`config.mk`:
```
export PLATFORM = ihp-sg13g2
export DESIGN_NAME = mac_result_drain
export DESIGN_NICKNAME = d
export VERILOG_FILES = /design/src/rtl/mac_result_drain.sv
export SDC_FILE = /design/constraint.sdc
export NUM_CORES = 1
export LEC_CHECK = 0
export ABC_AREA = 1
export ABC_CLOCK_PERIOD_IN_PS = 2100
export BUFFER_PORTS_ARGS = -buffer_cell sg13g2_buf_2
export CELL_PAD_IN_SITES_DETAIL_PLACEMENT = 1
export CELL_PAD_IN_SITES_GLOBAL_PLACEMENT = 1
export CORE_MARGIN = 18
export CORE_UTILIZATION = 53
export DETAILED_ROUTE_END_ITERATION = 8
export GPL_ROUTABILITY_DRIVEN = 0
export HOLD_SLACK_MARGIN = 0.02
export PLACE_DENSITY = 0.87
export SKIP_LAST_GASP = 1
export SLEW_MARGIN = 15
export SYNTH_ARGS = -nofsm -noshare
export SYNTH_HDL_FRONTEND = slang
export SYNTH_SLANG_ARGS = --single-unit
```
`constraint.sdc`:
```
create_clock -name clk -period 2.1 [get_ports clk]
set_input_delay 0.21 -clock clk [delete_from_list [all_inputs] [get_ports clk]]
set_output_delay 0.21 -clock clk [all_outputs]
set_load 0.1 [all_outputs]
```
`src/rtl/mac_result_drain.sv`:
```
// mac_result_drain: captures finished BLOCK_SIZE x BLOCK_SIZE result blocks into a
// block-wide circular FIFO and streams them out one element per cycle in
// row-major order over a valid/ready handshake.
// Optional feature macro: MAC_RESULT_RELU_EN (zero negative elements at the output).
module mac_result_drain #(
  parameter int WIDTH      = 16,
  parameter int BLOCK_SIZE = 2,
  parameter int FIFO_DEPTH = 4,
  localparam int IDXW      = (BLOCK_SIZE > 1) ? $clog2(BLOCK_SIZE) : 1,
  localparam int CW        = $clog2(FIFO_DEPTH) + 1
) (
  input  logic                               clk,
  input  logic                               rst,
  input  logic                               in_valid,
  input  logic [WIDTH*BLOCK_SIZE*BLOCK_SIZE-1:0] in_data,
  output logic                               in_ready,
  output logic                               out_valid,
  input  logic                               out_ready,
  output logic [WIDTH-1:0]                   out_data,
  output logic [IDXW-1:0]                    out_row,
  output logic [IDXW-1:0]                    out_col,
  output logic                               out_last,
  output logic [CW-1:0]                      level,
  output logic                               overflow_err
);

  localparam int NN = BLOCK_SIZE * BLOCK_SIZE;
  localparam int EW = (NN > 1) ? $clog2(NN) : 1;
  localparam int PW = $clog2(FIFO_DEPTH);
  localparam logic [EW-1:0] E_LAST = EW'(NN - 1);
  localparam logic [CW-1:0] COUNT_FULL = CW'(FIFO_DEPTH);

  localparam logic [0:0] IDLE   = 1'b0;
  localparam logic [0:0] STREAM = 1'b1;

  logic [WIDTH*NN-1:0] mem_r [FIFO_DEPTH];
  logic [PW-1:0]       wp_r;
  logic [PW-1:0]       rp_r;
  logic [CW-1:0]       count_r;
  logic [CW-1:0]       count_next_s;
  logic [EW-1:0]       e_r;
  logic [0:0]          state_r;
  logic [0:0]          state_next_s;
  logic                overflow_r;

  logic                push_s;
  logic                fire_s;
  logic                pop_s;
  logic [WIDTH*NN-1:0] blk_s;
  logic [WIDTH-1:0]    elem_s [NN];
  logic [WIDTH-1:0]    sel_s;
  logic [WIDTH-1:0]    shaped_s;

  // Handshake qualifiers; a same-cycle pop never frees a slot for a push.
  assign in_ready  = (count_r != COUNT_FULL);
  assign out_valid = (state_r == STREAM);
  assign push_s    = in_valid & in_ready;
  assign fire_s    = out_valid & out_ready;
  assign pop_s     = fire_s & (e_r == E_LAST);
  assign level        = count_r;
  assign overflow_err = overflow_r;

  // Next occupancy from the push/pop pair; both together leave it unchanged.
  always_comb begin
    count_next_s = count_r;
    case ({push_s, pop_s})
      2'b10:   count_next_s = count_r + CW'(1);
      2'b01:   count_next_s = count_r - CW'(1);
      default: count_next_s = count_r;
    endcase
  end

  // Drain FSM: stream whenever at least one block is (or will be) stored.
  always_comb begin
    state_next_s = state_r;
    case (state_r)
      IDLE: begin
        if (count_next_s != {CW{1'b0}}) state_next_s = STREAM;
        else                            state_next_s = IDLE;
      end
      STREAM: begin
        if (count_next_s != {CW{1'b0}}) state_next_s = STREAM;
        else                            state_next_s = IDLE;
      end
      default: state_next_s = IDLE;
    endcase
  end

  // Control registers: pointers, occupancy, element index, FSM and sticky error.
  always_ff @(posedge clk or posedge rst) begin
    if (rst) begin
      wp_r       <= {PW{1'b0}};
      rp_r       <= {PW{1'b0}};
      count_r    <= {CW{1'b0}};
      e_r        <= {EW{1'b0}};
      state_r    <= IDLE;
      overflow_r <= 1'b0;
    end else begin
      count_r <= count_next_s;
      state_r <= state_next_s;
      if (push_s) wp_r <= wp_r + PW'(1);
      if (pop_s)  rp_r <= rp_r + PW'(1);
      if (fire_s) begin
        if (pop_s) e_r <= {EW{1'b0}};
        else       e_r <= e_r + EW'(1);
      end
      if (in_valid && !in_ready) overflow_r <= 1'b1;
    end
  end

  // Block storage; contents need no reset because out_data is gated by out_valid.
  always_ff @(posedge clk) begin
    if (push_s) mem_r[wp_r] <= in_data;
  end

  // Unpack the head block: element 0 lives in the most significant slice.
  assign blk_s = mem_r[rp_r];
  for (genvar k = 0; k < NN; k++) begin : g_elem
    assign elem_s[k] = blk_s[(NN-1-k)*WIDTH +: WIDTH];
  end
  assign sel_s = elem_s[e_r];

  // Output shaping: optional ReLU on the selected element, stored data stays raw.
  always_comb begin
`ifdef MAC_RESULT_RELU_EN
    if (sel_s[WIDTH-1]) shaped_s = {WIDTH{1'b0}};
    else                shaped_s = sel_s;
`else
    shaped_s = sel_s;
`endif
  end

  // Output mux: zeros while idle so the bus rests at its reset values.
  always_comb begin
    out_data = {WIDTH{1'b0}};
    out_row  = {IDXW{1'b0}};
    out_col  = {IDXW{1'b0}};
    out_last = 1'b0;
    if (out_valid) begin
      out_data = shaped_s;
      out_row  = IDXW'(int'(e_r) / BLOCK_SIZE);
      out_col  = IDXW'(int'(e_r) % BLOCK_SIZE);
      out_last = (e_r == E_LAST);
    end else begin
      out_data = {WIDTH{1'b0}};
    end
  end

endmodule

```
Word-level counts from Yosys, hierarchy flattened. Memories as Yosys holds them, arrays and structs flattened. Index checks and enable logic that the tools add are counted.

Register bits: 11. Latch bits: 0. Bits in writable memories: 256. Bits in read-only memories: 0. Input port bits: 68. Output and inout port bits: 25. Memories kept: 1.

Add/sub/neg operators: 5. Multiply operators: 0. Divide/modulo/power cells: 0. Order comparisons: 1. Equality and inequality tests: 4. Shifts and indexed selects: 0. Multiplexer cells: 12. Bitwise operators: 4. Reduce and logical (&&, ||, !) cells: 3.

Memories: mem_r (words 4, bits a word 64, read ports 1, clocked after Yosys merged registers in 0, write ports 1, line 36) `logic [WIDTH*NN-1:0] mem_r [FIFO_DEPTH];`.

Operators with widths (count): 2-to-1 mux 16 bit (3); binary-select mux 16 bit (select 2 bit) (1); adder 2 x 1 -> 2 bit, second input constant (3); 2-to-1 mux 1 bit (6); one-hot mux 3 bit (2 select lines) (1); equality test 2 bit, second input constant (2); adder 3 x 1 -> 3 bit, second input constant (1); bitwise AND 1 bit (3); greater-or-equal comparator 3 bit, second input constant (1); inequality test 3 bit, second input constant (1); NOT 2 -> 3 bit (1); nonzero test 3 bit (1); subtractor 3 x 1 -> 3 bit, second input constant (1); equality test 2 x 1 -> 1 bit, second input constant (1); 2-to-1 mux 2 bit (1); logical AND 1 bit (1); zero test 1 bit (1).

Longest topological paths before layout. Gate-level depths: netlist of run 1.

Word-level depth: 6. Mapped depth: 11.

Worst setup path before layout of run 1. No wires, ideal clock.

Path kind: flip-flop to flip-flop. Start point: register count_r[2] (netlist: level[2]). End point: memory mem_r[2][57] in the netlist's numbering. Arrival time: 1989 ps. Data required time: 1974 ps. Path slack: -15 ps. Cell stages (with the launch flop): 10. Buffers on the path: 3. Cell sequence: dfrbpq_1 -> nand3_1 -> nand2_2 -> inv_2 -> nand3_1 -> buf_4 -> buf_16 -> buf_16 -> nand2_1 -> o21ai_1.

Longest elaborated chain between the ends: 4.

RTL lines: start, declared (line 39) `logic [CW-1:0] count_r;`; start signal, assigned (line 94) `count_r <= {CW{1'b0}};`; start signal, assigned (line 99) `count_r <= count_next_s;`; inequality test 3 bit (line 55) `assign in_ready = (count_r != COUNT_FULL);`; named net in_ready (line 16) `output logic in_ready,`; bitwise AND 1 bit (line 57) `assign push_s = in_valid & in_ready;`; 2-to-1 mux 1 bit (line 113) `if (push_s) mem_r[wp_r] <= in_data;`; 2-to-1 mux 1 bit (not written as such) (line 113); end, declared (line 36).

The timed path passes the listed nets, and every way through them passes these cells.

Final worst setup path of run 1.
Start point: register e_r[1]. End point: output port out_data[3].

Longest elaborated chain between the ends: 5.

RTL lines: start, declared (line 41) `logic [EW-1:0] e_r;`; start signal, assigned (line 95) `e_r <= {EW{1'b0}};`; start signal, assigned (line 104) `if (pop_s) e_r <= {EW{1'b0}};`; start signal, assigned (line 105) `else e_r <= e_r + EW'(1);`; NOT 2 -> 3 bit (not written as such) (line 121) `assign sel_s = elem_s[e_r];`; binary-select mux 16 bit (select 2 bit) (line 121); 2-to-1 mux 16 bit (not written as such) (2 in a row) (line 121); 2-to-1 mux 16 bit (line 139) `if (out_valid) begin`; end, declared (line 19) `output logic [WIDTH-1:0] out_data,`.

No other way between the ends. The select of a mux whose other input is x is not followed.

==> impl_metrics.prom, run 1 <==
# TYPE chip_impl_metric gauge
chip_impl_metric{name="switching_share",unit=""} 0.332
chip_impl_metric{name="hold_violations",unit=""} 0
chip_impl_metric{name="drt.antenna.violating_nets",unit=""} 0
chip_impl_metric{name="seq_power_share",unit=""} 0.438
chip_impl_metric{name="finalHoldWorstSlack",unit="ps"} 92.2
chip_impl_info{name="mostFrequentLayoutCells",value="sg13g2_o21ai_1 (321), sg13g2_nand2_1 (272), sg13g2_dfrbpq_1 (266)"} 1
chip_impl_metric{name="cts.clk_slew.worst_paths",unit="ps"} 30
chip_impl_metric{name="ys_ff_latch",unit=""} 267
chip_impl_metric{name="area_growth",unit="%"} 18.5
chip_impl_metric{name="drtPass1Iterations",unit=""} 4
chip_impl_info{name="timing.hold.worst.class",value="input port to flip-flop"} 1
chip_impl_metric{name="combinationalPowerShare",unit=""} 0.374
chip_impl_metric{name="routed_wire_length_per_instance",unit="um"} 30.2
chip_impl_metric{name="clk_latency",unit="ps"} 310
chip_impl_metric{name="transition_time_at_the_pin_with_the_least_slew_margin",unit="ps"} 588
chip_impl_metric{name="fin_area",unit="mm2"} 0.0293
chip_impl_metric{name="setup_viol",unit=""} 0
chip_impl_metric{name="grt_antenna_before_repair",unit=""} 0
chip_impl_metric{name="die_height",unit="um"} 252
chip_impl_metric{name="timing.critical_path.slowest_cell_delay",unit="ps"} 270
chip_impl_metric{name="clk_path_buf_depth",unit=""} 3
chip_impl_metric{name="global_route_wire_length_before_repair",unit="mm"} 89.5
chip_impl_metric{name="min_period",unit="ps"} 1980
chip_impl_metric{name="unique_cell_type_count_in_the_yosys_netlist",unit=""} 23
chip_impl_info{name="crit_chain",value="inv_1, nand2_1, buf_1, a21oi_1, nor4_2, nor2_1, buf_16"} 1
chip_impl_metric{name="total_switching_power",unit="mW"} 8.38
chip_impl_metric{name="arrival",unit="ps"} 1770
chip_impl_metric{name="drt_iter0_markers",unit=""} 944
chip_impl_metric{name="number_of_global_route_vias_before_repair",unit=""} 12100
chip_impl_metric{name="post_synth_inst_count",unit=""} 1495
chip_impl_metric{name="detailed_routing_wirelength_on_metal2",unit="mm"} 32.2
chip_impl_metric{name="power_density",unit="mW/mm2"} 863
chip_impl_metric{name="timing.setup.tns",unit="ps"} 0
chip_impl_metric{name="floorplan.die_area",unit="mm2"} 0.0635
chip_impl_metric{name="antenna_cells_inserted",unit=""} 0
chip_impl_metric{name="timing.final.max_slew_violations",unit=""} 0
chip_impl_metric{name="initial_util",unit=""} 0.542
chip_impl_metric{name="yosys_warnings",unit=""} 1
chip_impl_info{name="status",value="finished clean"} 1
chip_impl_metric{name="grt_util_all_layers",unit=""} 0.123
chip_impl_metric{name="routed-wl-metal3",unit="mm"} 23.9
chip_impl_metric{name="design_power",unit="mW"} 25.3
chip_impl_metric{name="cts-buffers-inserted",unit=""} 43
chip_impl_metric{name="chipWidth",unit="um"} 252
chip_impl_metric{name="max-cap-violations",unit=""} 0
chip_impl_metric{name="cell_internal_pwr",unit="mW"} 16.9
chip_impl_metric{name="cts_num_sinks",unit=""} 267
chip_impl_metric{name="power.ir.vdd_worst",unit="V"} 0.0159
chip_impl_info{name="rsz0062_at_grt",value="true"} 1
chip_impl_metric{name="fanout_violations",unit=""} 0
chip_impl_metric{name="drt-total-wl",unit="mm"} 59.3
chip_impl_metric{name="core_region_area",unit="mm2"} 0.0456
chip_impl_metric{name="metal4RoutedLength",unit="mm"} 3.12
chip_impl_info{name="cts_tree",value="done"} 1
chip_impl_info{name="endpoint_kind",value="output pin"} 1
chip_impl_metric{name="place_area",unit="mm2"} 0.0270
chip_impl_metric{name="cp_max_fo",unit=""} 8
chip_impl_metric{name="io_buffer_count",unit=""} 92
chip_impl_metric{name="post-dp-hpwl",unit="mm"} 43.2
chip_impl_info{name="clock-root-buffer",value="sg13g2_buf_8"} 1
chip_impl_metric{name="total_leakage_power",unit="nW"} 991
chip_impl_metric{name="slew-limit-headroom",unit=""} 0.765
chip_impl_metric{name="detailroute.via_count",unit=""} 11700
chip_impl_metric{name="critPathRequiredTime",unit="ps"} 1890
chip_impl_metric{name="route.detailed.drc",unit=""} 0
chip_impl_metric{name="grt-ovfl-total",unit=""} 0
chip_impl_info{name="crit_path_start_kind",value="flip-flop"} 1
chip_impl_metric{name="fin_nets",unit=""} 2027
chip_impl_info{name="path_delay_family",value="simple AND/OR/NAND/NOR gates"} 1
chip_impl_metric{name="final_layout_size_suffix_gt1_frac",unit=""} 0.110
chip_impl_metric{name="via_per_inst",unit=""} 5.98
chip_impl_metric{name="finalClockSkew",unit="ps"} 10.9
chip_impl_metric{name="post_synth.cell_area_avg",unit="um2"} 16.5
chip_impl_metric{name="fillCellCount",unit=""} 3027
chip_impl_info{name="timing.critical_path.slowest_stage_cell",value="sg13g2_a21oi_1"} 1
chip_impl_metric{name="cts.hold.buffers_added",unit=""} 0
chip_impl_metric{name="cts.repair_timing.setup_buffer_count",unit=""} 0
chip_impl_metric{name="syn_area",unit="mm2"} 0.0247
chip_impl_metric{name="io_pins",unit=""} 93
chip_impl_metric{name="worst-path-buf-inv",unit=""} 3
chip_impl_info{name="critPathKind",value="flip-flop to output pin"} 1
chip_impl_metric{name="tap-cell-count",unit=""} 0
chip_impl_metric{name="cts_htree_levels",unit=""} 3
chip_impl_info{name="mostFrequentLayoutCell",value="sg13g2_o21ai_1"} 1
chip_impl_metric{name="clkPwrFrac",unit=""} 0.188
chip_impl_metric{name="layout_worst_path_cycle_share",unit=""} 0.944
chip_impl_metric{name="std_cell_rows",unit=""} 56
chip_impl_metric{name="peak_freq",unit="MHz"} 504
chip_impl_metric{name="synth-seq-area-share",unit=""} 0.529
chip_impl_metric{name="grt_max_degree",unit=""} 9
==> sequential cells by signal, summed over array words and instances (netlist names) <==
register	flops
mem_r	256
level	3
e_r	2
rp_r	2
wp_r	2
out_valid	1
overflow_err	1
==> cells in the mapped netlist (all sizes together) <==
| cell type | n | share of area |
|---|---|---|
| tiehi | 1 | 0.00029 |
| nand3b | 1 | 0.00051 |
| xnor2 | 6 | 0.0035 |
| nor2b | 2 | 0.00088 |
| nand2 | 277 | 0.082 |
| a21oi | 131 | 0.048 |
| nor2 | 19 | 0.0059 |
| o21ai | 321 | 0.12 |
| nand4 | 2 | 0.00088 |
| nor4 | 16 | 0.0070 |
| inv | 146 | 0.032 |
| nand3 | 70 | 0.026 |
| buf | 108 | 0.099 |
| dfrbpq | 267 | 0.53 |
| nand2b | 128 | 0.047 |
==> metrics by stage <==
step | setup WS, ps | instances | utilization
2_1_floorplan | 77.1 | 1750 | -
3_3_place_gp | 361 | 1913 | 0.592
3_5_place_dp | 268 | 1914 | 0.592
4_1_cts | 6.34 | 1964 | 0.639
5_1_grt | -22.1 | 1964 | 0.642
6_report | 117 | 1964 | 0.642
==> logic make-up after synthesis <==
family,after synthesis,synth area share
and+or+nand+nor,515,0.170
AOI/OAI and AO/OA,452,0.166
DFF,267,0.529
buffers and inverters,254,0.131
other,1,0.000294
xor gates and xnor gates,6,0.00352
==> repair_timing <==
item,4_1_cts,5_1_grt
gates resized for setup,11,23
cloned,0,0
endpoints found under the setup margin,8,16
==> power by group through the flow <==
stage / Combinational [mW] / Clock [mW] / Sequential, mW
2_1_floorplan: 6.30 / 0 / 10.8
3_3_place_gp: 8.60 / 0 / 11.0
5_1_grt: 10.2 / 4.96 / 11.2
3_5_place_dp: 8.98 / 0 / 11.1
6_report: 9.45 / 4.76 / 11.1
4_1_cts: 9.27 / 4.77 / 11.1
==> final cells by class <==
cell class | count | area, um2 | share of cell area
tie cells | 256 | 1860 | 0.0634
clock buffers | 50 | 2070 | 0.0708
multi-input cells | 973 | 8570 | 0.293
flip-flops and latches | 267 | 13100 | 0.447
repair buffers | 272 | 2900 | 0.0990
inverters | 146 | 804 | 0.0274
==> worst paths after layout <==
| check | startpoint | to | slack, ps | cells after the start |
|---|---|---|---|---|
| min reg2reg | wp_r[0] | wp_r[0] | 280 | 1 |
| max | e_r[1] | out_data[3] | 120 | 7 |
| max reg2reg | level[0] | mem_r[0][47] | 260 | 9 |
| min | in_valid | overflow_err | 90 | 3 |
| max in group asynchronous | rst | e_r[0] | 1560 | 3 |
| min in group asynchronous | rst | level[2] | 170 | 2 |
==> routing by layer <==
metal / GRT usage / part of all wire
Metal5: 0 / 0
Metal4: 0.00185 / 0.053
Metal3: 0.179 / 0.40
Metal2: 0.325 / 0.54
==> worst min-delay path: cells and delay by family <==
kind / cells / cell delay [ps]
buffers and inverters: 1 / 60
and+or+nand+nor: 2 / 90
No activity file was read; power rests on OpenSTA's default activity.
==> inputs of run 2 (changes only) <==
--- a/config.mk
+++ b/config.mk
@@ -10,10 +10,12 @@
 export BUFFER_PORTS_ARGS = -buffer_cell sg13g2_buf_2
 export CELL_PAD_IN_SITES_DETAIL_PLACEMENT = 1
 export CELL_PAD_IN_SITES_GLOBAL_PLACEMENT = 1
+export CORE_ASPECT_RATIO = 1.4
 export CORE_MARGIN = 18
 export CORE_UTILIZATION = 53
 export DETAILED_ROUTE_END_ITERATION = 8
 export GPL_ROUTABILITY_DRIVEN = 0
+export GPL_TIMING_DRIVEN = 0
 export HOLD_SLACK_MARGIN = 0.02
 export PLACE_DENSITY = 0.87
 export SKIP_LAST_GASP = 1
==> impl_metrics.prom, run 2 (same netlist as run 1, synthesis figures left out) <==
# TYPE chip_impl_metric gauge
chip_impl_info{name="status",value="finished with violations"} 1
chip_impl_info{name="failed_checks",value="setup timing"} 1
chip_impl_metric{name="clk_path_buf_depth",unit=""} 3
chip_impl_metric{name="slew-limit-headroom",unit=""} 0.849
chip_impl_metric{name="grt-ovfl-total",unit=""} 0
chip_impl_metric{name="seq_power_share",unit=""} 0.397
chip_impl_info{name="endpoint_kind",value="output pin"} 1
chip_impl_metric{name="fanout_violations",unit=""} 0
chip_impl_metric{name="reg2reg_slack",unit="ps"} 200
chip_impl_metric{name="final_core_util",unit=""} 0.684
chip_impl_metric{name="area_growth",unit="%"} 27.5
chip_impl_info{name="mostFrequentLayoutCell",value="sg13g2_o21ai_1"} 1
chip_impl_metric{name="grt_util_all_layers",unit=""} 0.159
chip_impl_metric{name="max-cap-violations",unit=""} 0
chip_impl_metric{name="clkPwrFrac",unit=""} 0.172
chip_impl_metric{name="timing.critical_path.slowest_cell_delay",unit="ps"} 200
chip_impl_metric{name="io_buffer_count",unit=""} 92
chip_impl_metric{name="power.ir.vdd_worst",unit="V"} 0.0199
chip_impl_metric{name="tap-cell-count",unit=""} 0
chip_impl_metric{name="fin_nets",unit=""} 2064
chip_impl_metric{name="peak_freq",unit="MHz"} 475
chip_impl_metric{name="cp_max_fo",unit=""} 8
chip_impl_metric{name="floorplan.die_area",unit="mm2"} 0.0637
chip_impl_metric{name="timing.final.max_slew_violations",unit=""} 0
chip_impl_metric{name="finalClockSkew",unit="ps"} 8.02
chip_impl_metric{name="std_cell_rows",unit=""} 67
chip_impl_info{name="clock-root-buffer",value="sg13g2_buf_8"} 1
chip_impl_metric{name="detailroute.via_count",unit=""} 13500
chip_impl_metric{name="route.detailed.drc",unit=""} 0
chip_impl_metric{name="max_ffs_per_register",unit=""} 256
chip_impl_metric{name="power_density",unit="mW/mm2"} 883
chip_impl_metric{name="drt-total-wl",unit="mm"} 84.6
chip_impl_info{name="timing.critical_path.slowest_stage_cell",value="sg13g2_dfrbpq_1"} 1
chip_impl_metric{name="transition_time_at_the_pin_with_the_least_slew_margin",unit="ps"} 379
chip_impl_metric{name="global_route_wire_length_before_repair",unit="mm"} 109
chip_impl_metric{name="min_period",unit="ps"} 2110
chip_impl_metric{name="layout_worst_path_cycle_share",unit=""} 1.00
chip_impl_metric{name="grt_max_degree",unit=""} 11
chip_impl_metric{name="finalHoldWorstSlack",unit="ps"} 92.5
chip_impl_metric{name="drt_iter0_markers",unit=""} 1254
chip_impl_metric{name="chipWidth",unit="um"} 218
chip_impl_info{name="crit_path_start_kind",value="flip-flop"} 1
chip_impl_metric{name="final_layout_size_suffix_gt1_frac",unit=""} 0.186
chip_impl_metric{name="cts-buffers-inserted",unit=""} 43
chip_impl_metric{name="cell_internal_pwr",unit="mW"} 17.7
chip_impl_metric{name="total_switching_power",unit="mW"} 10.2
chip_impl_metric{name="die_height",unit="um"} 291
chip_impl_info{name="cts_tree",value="done"} 1
chip_impl_metric{name="post-dp-hpwl",unit="mm"} 57.9
chip_impl_info{name="crit_chain",value="buf_2, inv_2, buf_4, buf_4, buf_2, buf_4, o21ai_1, a21oi_2, nor4_2, nor2_1, buf_8"} 1
chip_impl_metric{name="antenna_cells_inserted",unit=""} 0
chip_impl_info{name="cpMostUsedCell",value="sg13g2_buf_4"} 1
chip_impl_metric{name="switching_share",unit=""} 0.365
chip_impl_metric{name="combinationalPowerShare",unit=""} 0.431
chip_impl_metric{name="number_of_global_route_vias_before_repair",unit=""} 12600
chip_impl_metric{name="via_per_inst",unit=""} 6.72
chip_impl_metric{name="cts_num_sinks",unit=""} 267
chip_impl_metric{name="clk_latency",unit="ps"} 310
chip_impl_info{name="timing.hold.worst.class",value="input port to flip-flop"} 1
chip_impl_metric{name="arrival",unit="ps"} 1900
chip_impl_metric{name="cts.clk_slew.worst_paths",unit="ps"} 30
chip_impl_metric{name="core_region_area",unit="mm2"} 0.0461
chip_impl_metric{name="initial_util",unit=""} 0.536
chip_impl_metric{name="io_pins",unit=""} 93
chip_impl_info{name="top_register",value="mem_r"} 1
chip_impl_metric{name="total_leakage_power",unit="nW"} 937
chip_impl_info{name="mostFrequentLayoutCells",value="sg13g2_o21ai_1 (321), sg13g2_nand2_1 (269), sg13g2_dfrbpq_1 (265)"} 1
chip_impl_metric{name="hold_violations",unit=""} 0
chip_impl_metric{name="setup_slack",unit="ps"} -6.84
chip_impl_metric{name="routed_wire_length_per_instance",unit="um"} 42.3
chip_impl_metric{name="critPathRequiredTime",unit="ps"} 1890
chip_impl_metric{name="grt_antenna_before_repair",unit=""} 0
chip_impl_metric{name="setup_viol",unit=""} 1
chip_impl_metric{name="drtPass1Iterations",unit=""} 5
chip_impl_metric{name="drt.antenna.violating_nets",unit=""} 0
chip_impl_info{name="critPathKind",value="flip-flop to output pin"} 1
chip_impl_metric{name="cts_htree_levels",unit=""} 3
[run 2: repair_timing]
action | 4_1_cts | 5_1_grt
resized for setup | 150 | 81
setup buffers | 0 | 4
endpoints found under the setup margin | 117 | 17
pin swaps | 5 | 27
hold buffers | 0 | 0
[run 2: final timing paths]
path | startpoint | to | cells past startpoint
worst max-delay path | rp_r[0] | out_data[0] | 11
worst min-delay path | in_valid | overflow_err | 3
worst max register to register | level[0] | mem_r[0][47] | 12
worst min register to register | wp_r[0] | wp_r[0] | 1
max in group asynchronous | rst | e_r[1] | 3
min in group asynchronous | rst | overflow_err | 2
[run 2: per-layer routing]
layer	track usage	wire, um	up-vias
Metal2	0.398	40300	6547
Metal1	-	-	5871
Metal3	0.223	32200	997
Metal5	0	292	-
Metal4	0.0393	11800	39
[run 2: stage by stage]
stage / worst slack [ps] / TNS [ps] / total power, mW / cell area, um2 / std cells
finish: -6.84 / -6.84 / 27.8 / 31500 / 2001
global route: -92.7 / -909 / 28.6 / 31500 / 2001
CTS: -94.5 / -399 / 26.5 / 31000 / 1996
detailed placement: -265 / -8130 / 20.8 / 28200 / 1946
global placement: 110 / 0 / 19.8 / 27400 / 1842
floorplan: 77.1 / 0 / 17.1 / 26600 / 1750
[run 2: area by class of cell]
class	count	area, um2
multi-input combinational	973	8810
timing repair buffer	201	2360
fill	2882	14600
inverter	146	802
tie	256	1860
buffer	108	2520
clock buffer	50	2070
sequential	267	13100
[run 2: power by group through the flow]
stage          clock (mW)  sequential [mW]  combinational (mW)
6_report             4.79             11.0                12.0
5_1_grt              4.92             11.2                12.5
4_1_cts              4.71             10.9                10.9
3_5_place_dp            0             10.9                9.86
3_3_place_gp            0             10.8                8.90
2_1_floorplan           0             10.8                6.30
[run 2: critical path: cells and delay by family, from the launching register on]
family | cells | cell delay [ps]
compound gates | 2 | 260
buf+inv | 7 | 900
flops | 1 | 200
simple gates | 2 | 220
